**src/rtl/mult32x32_arb_pkg.sv**
```systemverilog
// rtl/mult32x32_arb_pkg.sv - shared types and constants for the mult32x32 arbiter
// Purpose: FSM state type, nominal multiplier timing and the ID width helper.
// Ports: none (package).
package mult32x32_arb_pkg;

    typedef enum logic [2:0] {
        ST_IDLE,
        ST_START,
        ST_WAIT_HI,
        ST_WAIT_LO,
        ST_DONE
    } arb_state_e;

    // Nominal multiplier behaviour: busy for 8 cycles, product captured 10
    // cycles after the grant.
    localparam int MUL_BUSY_CYCLES   = 8;
    localparam int MUL_START_TO_DONE = 10;

    // Requester ID width; a single-bit ID is kept even for degenerate sizes.
    function automatic int id_width(input int n);
        return (n > 1) ? $clog2(n) : 1;
    endfunction

endpackage

```
**src/rtl/mult32x32_arbiter_if.sv**
```systemverilog
// rtl/mult32x32_arbiter_if.sv - requester and multiplier bundle of the arbiter
// Purpose: groups the requester handshake, the result strobe and the
// multiplier control/status signals.
// Modports: slave = arbiter side, master = requesters plus multiplier side.
interface mult32x32_arbiter_if
    import mult32x32_arb_pkg::*;
#(
    parameter int NUM_REQ = 2,
    parameter int ID_W    = id_width(NUM_REQ)
);
    logic [NUM_REQ-1:0]    req;
    logic [NUM_REQ*32-1:0] req_a;
    logic [NUM_REQ*32-1:0] req_b;
    logic [NUM_REQ-1:0]    gnt;
    logic                  rsp_valid;
    logic [ID_W-1:0]       rsp_id;
    logic [63:0]           rsp_product;
    logic                  rsp_err;
    logic                  busy;
    logic                  mul_start;
    logic [31:0]           mul_a;
    logic [31:0]           mul_b;
    logic                  mul_busy;
    logic [63:0]           mul_product;

    modport slave (
        input  req, req_a, req_b, mul_busy, mul_product,
        output gnt, rsp_valid, rsp_id, rsp_product, rsp_err, busy,
               mul_start, mul_a, mul_b
    );

    modport master (
        output req, req_a, req_b, mul_busy, mul_product,
        input  gnt, rsp_valid, rsp_id, rsp_product, rsp_err, busy,
               mul_start, mul_a, mul_b
    );

endinterface

```
**src/rtl/mult32x32_rr_pick.sv**
```systemverilog
// rtl/mult32x32_rr_pick.sv - combinational round-robin chooser
// Purpose: picks the first active requester after the last granted one.
// Ports: req_i (request vector), ptr_i (last granted ID),
//        gnt_o (one-hot pick), id_o (encoded pick), any_o (any request).
module mult32x32_rr_pick #(
    parameter int NUM_REQ = 2,
    parameter int ID_W    = 1
) (
    input  logic [NUM_REQ-1:0] req_i,
    input  logic [ID_W-1:0]    ptr_i,
    output logic [NUM_REQ-1:0] gnt_o,
    output logic [ID_W-1:0]    id_o,
    output logic               any_o
);
    logic [NUM_REQ-1:0] rot;
    logic               found;
    int                 pos;

    always_comb begin
        // rot[k] is requester (ptr + 1 + k) mod NUM_REQ, so bit 0 has priority.
        rot   = NUM_REQ'({req_i, req_i} >> (int'(ptr_i) + 1));
        found = 1'b0;
        pos   = 0;
        for (int k = 0; k < NUM_REQ; k++) begin
            if (!found && rot[k]) begin
                found = 1'b1;
                pos   = int'(ptr_i) + 1 + k;
            end
        end
        if (pos >= NUM_REQ) begin
            pos = pos - NUM_REQ;
        end
        any_o = found;
        id_o  = ID_W'(pos);
        gnt_o = '0;
        for (int i = 0; i < NUM_REQ; i++) begin
            gnt_o[i] = found && (pos == i);
        end
    end

endmodule

```
**src/rtl/mult32x32_arbiter.sv**
```systemverilog
// rtl/mult32x32_arbiter.sv - round-robin sharing of one 32x32 multiplier
// Purpose: grants one requester, latches its operands, starts the multiplier,
// waits for its busy pulse and returns the product (or a watchdog error).
// Ports: clk, reset (async, active-high), bus (slave modport: req/req_a/req_b
//        in, gnt/rsp_* out, mul_start/mul_a/mul_b out, mul_busy/mul_product in).
module mult32x32_arbiter
    import mult32x32_arb_pkg::*;
#(
    parameter int NUM_REQ = 2,
    parameter int ID_W    = id_width(NUM_REQ),
    parameter int TIMEOUT = 16
) (
    input  logic                clk,
    input  logic                reset,
    mult32x32_arbiter_if.slave  bus
);
    localparam int WD_W = $clog2(TIMEOUT + 1);

    arb_state_e         state_q;
    logic [ID_W-1:0]    ptr_q;
    logic [ID_W-1:0]    id_q;
    logic [31:0]        a_q;
    logic [31:0]        b_q;
    logic [WD_W-1:0]    wd_q;
    logic               start_q;
    logic               valid_q;
    logic               err_q;
    logic [63:0]        product_q;

    logic [NUM_REQ-1:0] pick_gnt;
    logic [ID_W-1:0]    pick_id;
    logic               pick_any;
    logic [31:0]        sel_a;
    logic [31:0]        sel_b;
    logic [WD_W-1:0]    wd_inc;
    logic               wd_expired;

    mult32x32_rr_pick #(
        .NUM_REQ (NUM_REQ),
        .ID_W    (ID_W)
    ) u_pick (
        .req_i   (bus.req),
        .ptr_i   (ptr_q),
        .gnt_o   (pick_gnt),
        .id_o    (pick_id),
        .any_o   (pick_any)
    );

    always_comb begin
        sel_a = '0;
        sel_b = '0;
        for (int i = 0; i < NUM_REQ; i++) begin
            if (pick_gnt[i]) begin
                sel_a = bus.req_a[i*32 +: 32];
                sel_b = bus.req_b[i*32 +: 32];
            end
        end
    end

    // Expiry counts the current wait cycle, so DONE follows TIMEOUT wait cycles.
    assign wd_inc     = wd_q + 1'b1;
    assign wd_expired = (wd_inc == WD_W'(TIMEOUT));

    always_ff @(posedge clk or posedge reset) begin
        if (reset) begin
            state_q   <= ST_IDLE;
            ptr_q     <= ID_W'(NUM_REQ - 1);
            id_q      <= '0;
            a_q       <= '0;
            b_q       <= '0;
            wd_q      <= '0;
            start_q   <= 1'b0;
            valid_q   <= 1'b0;
            err_q     <= 1'b0;
            product_q <= '0;
        end else begin
            start_q <= 1'b0;
            valid_q <= 1'b0;
            case (state_q)
                ST_IDLE: begin
                    if (pick_any) begin
                        a_q     <= sel_a;
                        b_q     <= sel_b;
                        id_q    <= pick_id;
                        start_q <= 1'b1;
                        state_q <= ST_START;
                    end
                end
                ST_START: begin
                    wd_q    <= '0;
                    state_q <= ST_WAIT_HI;
                end
                ST_WAIT_HI: begin
                    wd_q <= wd_inc;
                    if (bus.mul_busy) begin
                        state_q <= ST_WAIT_LO;
                    end else if (wd_expired) begin
                        product_q <= '0;
                        err_q     <= 1'b1;
                        valid_q   <= 1'b1;
                        state_q   <= ST_DONE;
                    end
                end
                ST_WAIT_LO: begin
                    wd_q <= wd_inc;
                    // A completion in the expiry cycle still counts as on time.
                    if (!bus.mul_busy) begin
                        product_q <= bus.mul_product;
                        err_q     <= 1'b0;
                        valid_q   <= 1'b1;
                        state_q   <= ST_DONE;
                    end else if (wd_expired) begin
                        product_q <= '0;
                        err_q     <= 1'b1;
                        valid_q   <= 1'b1;
                        state_q   <= ST_DONE;
                    end
                end
                ST_DONE: begin
                    ptr_q   <= id_q;
                    state_q <= ST_IDLE;
                end
                default: state_q <= ST_IDLE;
            endcase
        end
    end

    // The grant is decided combinationally in IDLE so the requester sees it in
    // the cycle its operands are taken; it is forced low while in reset.
    assign bus.gnt         = (state_q == ST_IDLE && !reset) ? pick_gnt : '0;
    assign bus.busy        = (state_q != ST_IDLE);
    assign bus.mul_start   = start_q;
    assign bus.mul_a       = a_q;
    assign bus.mul_b       = b_q;
    assign bus.rsp_valid   = valid_q;
    assign bus.rsp_id      = id_q;
    assign bus.rsp_product = product_q;
    assign bus.rsp_err     = err_q;

endmodule
```
**src/flat_wrapper.sv**
```systemverilog
// flat-port wrapper written by rule: the top's interface ports become plain ports
module mult32x32_arbiter_flat import mult32x32_arb_pkg::*;
#(
    parameter int NUM_REQ = 2,
    parameter int ID_W    = id_width(NUM_REQ),
    parameter int TIMEOUT = 16
)
  (clk, reset, bus_req, bus_req_a, bus_req_b, bus_mul_busy, bus_mul_product, bus_gnt, bus_rsp_valid, bus_rsp_id, bus_rsp_product, bus_rsp_err, bus_busy, bus_mul_start, bus_mul_a, bus_mul_b);
  mult32x32_arbiter_if #(.NUM_REQ(NUM_REQ), .ID_W(ID_W)) bus_i ();
  input  logic clk;
  input  logic reset;
  input wire logic [$bits(bus_i.req)-1:0] bus_req;
  input wire logic [$bits(bus_i.req_a)-1:0] bus_req_a;
  input wire logic [$bits(bus_i.req_b)-1:0] bus_req_b;
  input wire logic [$bits(bus_i.mul_busy)-1:0] bus_mul_busy;
  input wire logic [$bits(bus_i.mul_product)-1:0] bus_mul_product;
  output wire logic [$bits(bus_i.gnt)-1:0] bus_gnt;
  output wire logic [$bits(bus_i.rsp_valid)-1:0] bus_rsp_valid;
  output wire logic [$bits(bus_i.rsp_id)-1:0] bus_rsp_id;
  output wire logic [$bits(bus_i.rsp_product)-1:0] bus_rsp_product;
  output wire logic [$bits(bus_i.rsp_err)-1:0] bus_rsp_err;
  output wire logic [$bits(bus_i.busy)-1:0] bus_busy;
  output wire logic [$bits(bus_i.mul_start)-1:0] bus_mul_start;
  output wire logic [$bits(bus_i.mul_a)-1:0] bus_mul_a;
  output wire logic [$bits(bus_i.mul_b)-1:0] bus_mul_b;
  assign bus_i.req = bus_req;
  assign bus_i.req_a = bus_req_a;
  assign bus_i.req_b = bus_req_b;
  assign bus_i.mul_busy = bus_mul_busy;
  assign bus_i.mul_product = bus_mul_product;
  assign bus_gnt = bus_i.gnt;
  assign bus_rsp_valid = bus_i.rsp_valid;
  assign bus_rsp_id = bus_i.rsp_id;
  assign bus_rsp_product = bus_i.rsp_product;
  assign bus_rsp_err = bus_i.rsp_err;
  assign bus_busy = bus_i.busy;
  assign bus_mul_start = bus_i.mul_start;
  assign bus_mul_a = bus_i.mul_a;
  assign bus_mul_b = bus_i.mul_b;
  mult32x32_arbiter #(.NUM_REQ(NUM_REQ), .ID_W(ID_W), .TIMEOUT(TIMEOUT)) u_core (.clk(clk), .reset(reset), .bus(bus_i));
endmodule
```
**config.mk**
```make
export PLATFORM = asap7
export DESIGN_NAME = mult32x32_arbiter_flat
export DESIGN_NICKNAME = d
export VERILOG_FILES = /design/src/rtl/mult32x32_arb_pkg.sv /design/src/rtl/mult32x32_arbiter_if.sv /design/src/rtl/mult32x32_rr_pick.sv /design/src/rtl/mult32x32_arbiter.sv /design/src/flat_wrapper.sv
export SDC_FILE = /design/constraint.sdc
export NUM_CORES = 1
export LEC_CHECK = 0
export BUFFER_PORTS_ARGS = -buffer_cell BUFx2_ASAP7_75t_R
export CAP_MARGIN = 20
export CELL_PAD_IN_SITES_DETAIL_PLACEMENT = 0
export CELL_PAD_IN_SITES_GLOBAL_PLACEMENT = 1
export CORE_MARGIN = 1
export CORE_UTILIZATION = 41
export CORNER = BC
export CTS_CLUSTER_DIAMETER = 50
export DETAILED_ROUTE_END_ITERATION = 10
export PLACE_DENSITY = 0.95
export SETUP_SLACK_MARGIN = 10.0
export SYNTH_ARGS = -nofsm -noshare
export SYNTH_HDL_FRONTEND = slang
export SYNTH_SLANG_ARGS = --single-unit
```
**constraint.sdc**
```tcl
# times in ps, capacitances in fF
create_clock -name clk -period 950 [get_ports clk]
set_clock_uncertainty 10 [all_clocks]
set_input_delay 142.5 -clock clk [delete_from_list [all_inputs] [get_ports clk]]
set_output_delay 142.5 -clock clk [all_outputs]
set_load 5 [all_outputs]
```
==> impl_metrics.tcl, run 1 <==
set metrics [dict create \
    status "complete, no violations" \
    num_antenna_cells 0 \
    detailedRoute.firstPassIterationCount 4 \
    dr_total_vias 7752 \
    setup.worst_path.end_class "output port" \
    vdd.ir_drop.worst_mv 2.56 \
    synth_top_area_share 0.576 \
    gp_congestion 0.572 \
    floorplan.initialDensity 0.416 \
    synth.area.top_cells "DFFASRHQNx1_ASAP7_75t_R (58%), AO222x2_ASAP7_75t_R (12%), OA211x2_ASAP7_75t_R (8.2%), INVx1_ASAP7_75t_R (6.9%), OR2x2_ASAP7_75t_R (6.1%)" \
    rr_worst_depth 6 \
    worst-slew-pin-transition_ps 223 \
    ctsResizeCount 0 \
    internal_power_component_mw 0.800 \
    tritoncts.num_buffers 17 \
    critical_path.startpoint_type "flip-flop" \
    grt_setup_unrepaired "false" \
    dr_wl_m4_um 291 \
    htree_num_levels 4 \
    netSwitchingFraction 0.393 \
    dieHeight_um 17.0 \
    layout-area-overhead-vs-synth_pct 38.4 \
    critPathRequiredTime_ps 798 \
    worst_path_arrival_ps 310 \
    finalMaxSlewViolations 0 \
    synth.largest_area_cell "DFFASRHQNx1_ASAP7_75t_R" \
    cts_max_path_buffers 2 \
    final_setup_margin_ps 488 \
    std_cell_rows 55 \
    pwr_density_cell_nw_per_um2 10300 \
    clkLatencyLatePin_ps 62 \
    dr_wl_m3_um 1160 \
    antenna_left 0 \
    finalWirelength_um 2490 \
    power.share.combinational 0.517 \
    worstHoldPathType "flip-flop to flip-flop" \
    hold_violations 0 \
    hold_ws_ps 28.9 \
    m2Wirelength_um 729 \
    dp_worst_setup_slack_ps 490 \
    critPathMaxFanout 66 \
    num-nets-final 1224 \
    detailed_place.area_um2 123 \
    hp-start "u_core.wd_q[4]$_DFFE_PP0P_" \
    post-route-util 0.576 \
    tritoncts_num_sinks 141 \
    timing.reg2reg.setup_slack_ps 616 \
    fraction_of_final_layout_cells_with_drive_strength_greater_than_1 0.562 \
    post-dp-hpwl_um 1850 \
    synthMostInstantiatedCell "INVx1_ASAP7_75t_R" \
    grt_start_max_net_pins 75 \
    number_of_distinct_standard_cells_referenced_by_the_synthesized_netlist 25 \
    final_setup_vio_count 0 \
    slew-limit-headroom 0.303 \
    drtIter0Drc 163 \
    post_cts_hold_buffer_count 0 \
    post_synth.cell_area_avg_um2 0.162 \
    worst_hold_path.endpoint "u_core.wd_q[4]$_DFFE_PP0P_" \
    overall_fraction_of_global_route_tracks_in_use 0.101 \
    cts.root.buffer_cell "BUFx4_ASAP7_75t_R" \
    fillerInstances 1162 \
    synthArstFlopShare 1.00 \
    dieArea_um2 290 \
    finalInstanceArea_um2 128 \
    power.share.sequential 0.325 \
    yosysWarnings 1 \
    syn_inst 572 \
    io_pins 332 \
    grt-ovfl-total 0 \
    post_cts.repair.setup_buffers 0 \
    drv.max_cap_violation_count 0 \
    p_leak_nw 59.5 \
    clock_tree_from_tritoncts "done" \
    power_switching_mw 0.518 \
    syn-cell-area_um2 92.8 \
    synth_top_cells_by_count "INVx1_ASAP7_75t_R (146), DFFASRHQNx1_ASAP7_75t_R (141), OA211x2_ASAP7_75t_R (65), OR2x2_ASAP7_75t_R (65), AO222x2_ASAP7_75t_R (64)" \
    period_share 0.487 \
    hold_depth 1 \
    fmax_mhz 2160 \
    grt_pass1_vias 7147 \
    yosys_most_used_dff "DFFASRHQNx1_ASAP7_75t_R" \
    portion_of_total_power_attributed_to_the_clock_network 0.158 \
    period_needed_ps 462 \
    totalNegativeSetupSlack_ps 0 \
    critical_path.reg2reg.endpoint "u_core.bus.rsp_product[38]$_DFFE_PP0P_" \
    port_buffers 331 \
    clkTransAtPathRegs_ps 13 \
    post-route-drc-count 0 \
    yosysSeqAreaShare 0.576 \
    timing_worst_setup_path_type "flip-flop to output port" \
    die-width_um 17.0 \
    design.core.area_um2 223 \
    grt_pass1_wl_um 3680 \
    wl_per_cell_um 2.16 \
    top_layer_used "M5" \
    rr_startpoint "u_core.state_q[1]$_DFFE_PP0P_" \
    flip_flop_and_latch_count_after_synthesis 141 \
    route.detailed.vias_per_inst 6.74 \
]
## how the worst max path moves through the flow
stage,from,end
6_report,u_core.state_q[1]$_DFFE_PP0P_,bus_gnt[1]
5_1_grt,u_core.state_q[1]$_DFFE_PP0P_,bus_gnt[1]
4_1_cts,u_core.state_q[1]$_DFFE_PP0P_,bus_gnt[1]
3_5_place_dp,bus_req[0],bus_gnt[1]
3_3_place_gp,bus_req[0],bus_gnt[1]
2_1_floorplan,reset,bus_gnt[0]
## registers in the layout (all words and copies together), names as in the netlist
signal / count
u_core.bus.rsp_product: 64
u_core.wd_q: 5
u_core.bus.mul_b: 32
u_core.bus.rsp_valid: 1
u_core.bus.rsp_id: 1
u_core.bus.rsp_err: 1
u_core.bus.mul_start: 1
u_core.bus.mul_a: 32
u_core.state_q: 3
u_core.ptr_q: 1
## layout make-up
class	count	area, µm²	share of cell area
clock buffers	20	3.59	0.0279
multi-input cells	241	29.3	0.228
flip-flops and latches	141	53.5	0.416
well taps	110	3.21	0.0250
clock inverters	12	1.06	0.00829
repair buffers	339	25.3	0.197
tie cells	141	6.17	0.0480
inverters	146	6.42	0.0499
## layout by cell type, fill, tap and decap left out, types with 2 or more instances in the layout
cell type,instances
OR3x1_ASAP7_75t_R,3
AND4x1_ASAP7_75t_R,2
INVx4_ASAP7_75t_R,3
DFFASRHQNx1_ASAP7_75t_R,141
BUFx2_ASAP7_75t_R,334
BUFx3_ASAP7_75t_R,6
NAND2x1_ASAP7_75t_R,4
INVx3_ASAP7_75t_R,5
INVx5_ASAP7_75t_R,5
BUFx16f_ASAP7_75t_R,2
OR4x2_ASAP7_75t_R,3
INVx1_ASAP7_75t_R,145
OAI21x1_ASAP7_75t_R,6
OAI22x1_ASAP7_75t_R,2
BUFx10_ASAP7_75t_R,16
AND2x2_ASAP7_75t_R,8
TIEHIx1_ASAP7_75t_R,141
OA211x2_ASAP7_75t_R,65
OR2x2_ASAP7_75t_R,65
AO21x1_ASAP7_75t_R,5
AO222x2_ASAP7_75t_R,64
OA21x2_ASAP7_75t_R,6
## critical path: stages, from the launching register on
cell and delay [ps]:
DFFASRHQNx1_ASAP7_75t_R 75, AND3x1_ASAP7_75t_R 30, OA211x2_ASAP7_75t_R 73, AND2x2_ASAP7_75t_R 39, BUFx2_ASAP7_75t_R 20
## power groups by stage
stage / clock network [mW] / logic, mW / registers, mW
final: 0.208 / 0.681 / 0.429
after global routing: 0.217 / 0.704 / 0.434
after CTS: 0.210 / 0.681 / 0.430
after detailed placement: 0 / 0.680 / 0.435
after global placement: 0 / 0.676 / 0.433
after floorplan: 0 / 0.514 / 0.430
## per-layer routing
layer	global-route usage	vias up
M2	0.210	3999
M5	0.0643	0
M1	-	2739
M4	0.0363	298
M7	0	-
M3	0.193	716
M6	0	0
## metrics by stage
step           instances  total power, mW
2_1_floorplan        712            0.943
3_3_place_gp        1116             1.11
4_1_cts             1148             1.32
5_1_grt             1150             1.35
6_report            1150             1.32
3_5_place_dp        1116             1.11
## cells by family (layout without fill, tap and decap cells)
| group | count (synthesis) | after routing | share of synthesized area |
|---|---|---|---|
| buffers and inverters | 189 | 517 | 0.108 |
| AOI/OAI and AO/OA | 151 | 151 | 0.229 |
| DFF | 141 | 141 | 0.576 |
| and+or+nand+nor | 90 | 90 | 0.0867 |
| other | 1 | 141 | 0.000471 |
No activity file was read; power rests on OpenSTA's default activity.
==> inputs of run 2 (changes only) <==
--- a/config.mk
+++ b/config.mk
@@ -10,11 +10,11 @@
 export CELL_PAD_IN_SITES_DETAIL_PLACEMENT = 0
 export CELL_PAD_IN_SITES_GLOBAL_PLACEMENT = 1
 export CORE_MARGIN = 1
-export CORE_UTILIZATION = 41
+export CORE_UTILIZATION = 38
 export CORNER = BC
 export CTS_CLUSTER_DIAMETER = 50
 export DETAILED_ROUTE_END_ITERATION = 10
-export PLACE_DENSITY = 0.95
+export PLACE_DENSITY = 0.94
 export SETUP_SLACK_MARGIN = 10.0
 export SYNTH_ARGS = -nofsm -noshare
 export SYNTH_HDL_FRONTEND = slang
==> constraint.sdc (replaced) <==
# times in ps, capacitances in fF
create_clock -name clk -period 450 [get_ports clk]
set_clock_uncertainty 10 [all_clocks]
set_input_delay 67.5 -clock clk [delete_from_list [all_inputs] [get_ports clk]]
set_output_delay 67.5 -clock clk [all_outputs]
set_load 5 [all_outputs]
==> impl_metrics.tcl, run 2 (synthesized netlist as in run 1, its figures left out) <==
set metrics [dict create \
    status "complete, no violations" \
    totalNegativeSetupSlack_ps 0 \
    route.detailed.vias_per_inst 6.65 \
    num_antenna_cells 0 \
    tritoncts.num_buffers 17 \
    netSwitchingFraction 0.394 \
    design.core.area_um2 239 \
    hold_depth 2 \
    crit_path_top_delay_cell "DFFASRHQNx1_ASAP7_75t_R" \
    post_cts_hold_buffer_count 0 \
    total_power_mw 2.78 \
    dr_total_vias 7667 \
    layout.cells.most_common "BUFx2_ASAP7_75t_R" \
    wl_per_cell_um 2.24 \
    tritoncts_num_sinks 141 \
    internal_power_component_mw 1.69 \
    clkTransAtPathRegs_ps 16 \
    post-dp-hpwl_um 1920 \
    floorplan.initialDensity 0.388 \
    overall_fraction_of_global_route_tracks_in_use 0.0988 \
    clkLatencyLatePin_ps 62 \
    number_of_buffers_and_inverters_on_the_critical_path 1 \
    num-nets-final 1223 \
    gp_congestion 0.587 \
    worst_path_arrival_ps 283 \
    fillerInstances 1264 \
    grt_start_max_net_pins 99 \
    htree_num_levels 4 \
    hold_ws_ps 9.14 \
    ctsResizeCount 0 \
    finalInstanceArea_um2 128 \
    finalWirelength_um 2580 \
    hold_violations 0 \
    critPathMaxFanout 37 \
    largest_register_ff_count 64 \
    final_setup_margin_ps 89.4 \
    drtIter0Drc 181 \
    clock_tree_from_tritoncts "done" \
    worst_path_largest_cell_delay_ps 74 \
    power.share.sequential 0.326 \
    antenna_left 0 \
    p_leak_nw 59.0 \
    power_switching_mw 1.10 \
    port_buffers 331 \
    pwr_density_cell_nw_per_um2 21700 \
    dp_worst_setup_slack_ps 151 \
    grt-ovfl-total 0 \
    vdd.ir_drop.worst_mv 7.18 \
    cts_max_path_buffers 2 \
    critical_path_s_top_delay_family "flip-flops" \
    dieHeight_um 17.6 \
    worst_path_cell_trace "AND3x1 -> OA211x2 -> AND2x2 -> BUFx2" \
    dr_wl_m3_um 1150 \
    detailedRoute.firstPassIterationCount 4 \
    finalMaxSlewViolations 0 \
    critical_path_depth 4 \
    power.share.combinational 0.516 \
    layout_common_cells "BUFx2_ASAP7_75t_R (334), INVx1_ASAP7_75t_R (145), DFFASRHQNx1_ASAP7_75t_R (141), TIEHIx1_ASAP7_75t_R (141)" \
    io_pins 332 \
    period_needed_ps 361 \
    drv.max_cap_violation_count 0 \
    grt_pass1_vias 7343 \
    slew-limit-headroom 0.185 \
    dieArea_um2 311 \
    std_cell_rows 57 \
    dr_wl_m4_um 291 \
    post_cts.repair.setup_buffers 0 \
    detailed_place.area_um2 123 \
    final_setup_vio_count 0 \
    cts.root.buffer_cell "BUFx4_ASAP7_75t_R" \
    rr_worst_depth 4 \
    worst-slew-pin-transition_ps 261 \
    grt_setup_unrepaired "false" \
    m2Wirelength_um 773 \
    timing_worst_setup_path_type "flip-flop to output port" \
    post-route-drc-count 0 \
    fraction_of_final_layout_cells_with_drive_strength_greater_than_1 0.561 \
    grt_pass1_wl_um 3820 \
    setup.worst_path.end_class "output port" \
    period_share 0.801 \
    die-width_um 17.6 \
    critPathRequiredTime_ps 373 \
    critical_path.startpoint_type "flip-flop" \
    worstHoldPathType "input pin to flip-flop" \
    portion_of_total_power_attributed_to_the_clock_network 0.158 \
    layout-area-overhead-vs-synth_pct 38.0 \
    fmax_mhz 2770 \
]
[run 2: changes by cell type in the layout (fill, tap and decap cells not counted), sizes merged]
cell / delta
BUF: -1
[run 2: per-stage QoR]
step	std cells	utilization
3_3_place_gp	1121	0.516
5_1_grt	1153	0.535
2_1_floorplan	712	-
6_report	1153	0.535
3_5_place_dp	1121	0.516
4_1_cts	1153	0.535
[run 2: path summary, 6_finish.rpt]
path                       slack (ps)                           from                               end
hold / removal                      9                  bus_req_b[62]  u_core.bus.mul_b[30]$_DFFE_PP0P_
max in group asynchronous         265                          reset   u_core.bus.mul_b[5]$_DFFE_PP0P_
setup / recovery                   89  u_core.state_q[1]$_DFFE_PP0P_                        bus_gnt[1]
hold reg to reg                    29     u_core.wd_q[4]$_DFFE_PP0P_        u_core.wd_q[4]$_DFFE_PP0P_
setup reg to reg                  150  u_core.state_q[1]$_DFFE_PP0P_  u_core.bus.mul_b[16]$_DFFE_PP0P_
min in group asynchronous          14                          reset  u_core.bus.mul_a[30]$_DFFE_PP0P_
[run 2: area by class of cell]
class | count | area, µm² | area share
Sequential cell | 141 | 53.5 | 0.417
Multi-Input combinational cell | 241 | 29.3 | 0.229
Timing Repair Buffer | 338 | 24.8 | 0.194
Inverter | 146 | 6.42 | 0.0501
Tie cell | 141 | 6.17 | 0.0482
Clock buffer | 20 | 3.59 | 0.0280
Tap cell | 114 | 3.32 | 0.0260
Clock inverter | 12 | 1.05 | 0.00820
[run 2: power groups by stage]
stage               clock [mW]  sequential, mW  combinational [mW]
floorplan                    0           0.903                1.08
CTS                      0.445           0.908                1.44
global placement             0           0.914                1.43
finish                   0.441           0.906                1.44
global route             0.460           0.916                1.48
detailed placement           0           0.917                1.43
[run 2: per-layer routing]
metal,track usage,vias up,share of wire
M2,0.197,3976,0.30
M6,0,0,0
M5,0.0778,0,0.14
M4,0.0369,292,0.11
M7,0,-,0
M3,0.182,662,0.45
M1,-,2737,-
[run 2: worst reg2reg max path, delay by kind of cell, from the launching register on]
| kind | cells | stage delay, ps |
|---|---|---|
| flip-flops | 1 | 74 |
| AO/OA/AOI/OAI | 2 | 110 |
| buffers and inverters | 1 | 66 |
| AND/OR/NAND/NOR | 1 | 32 |
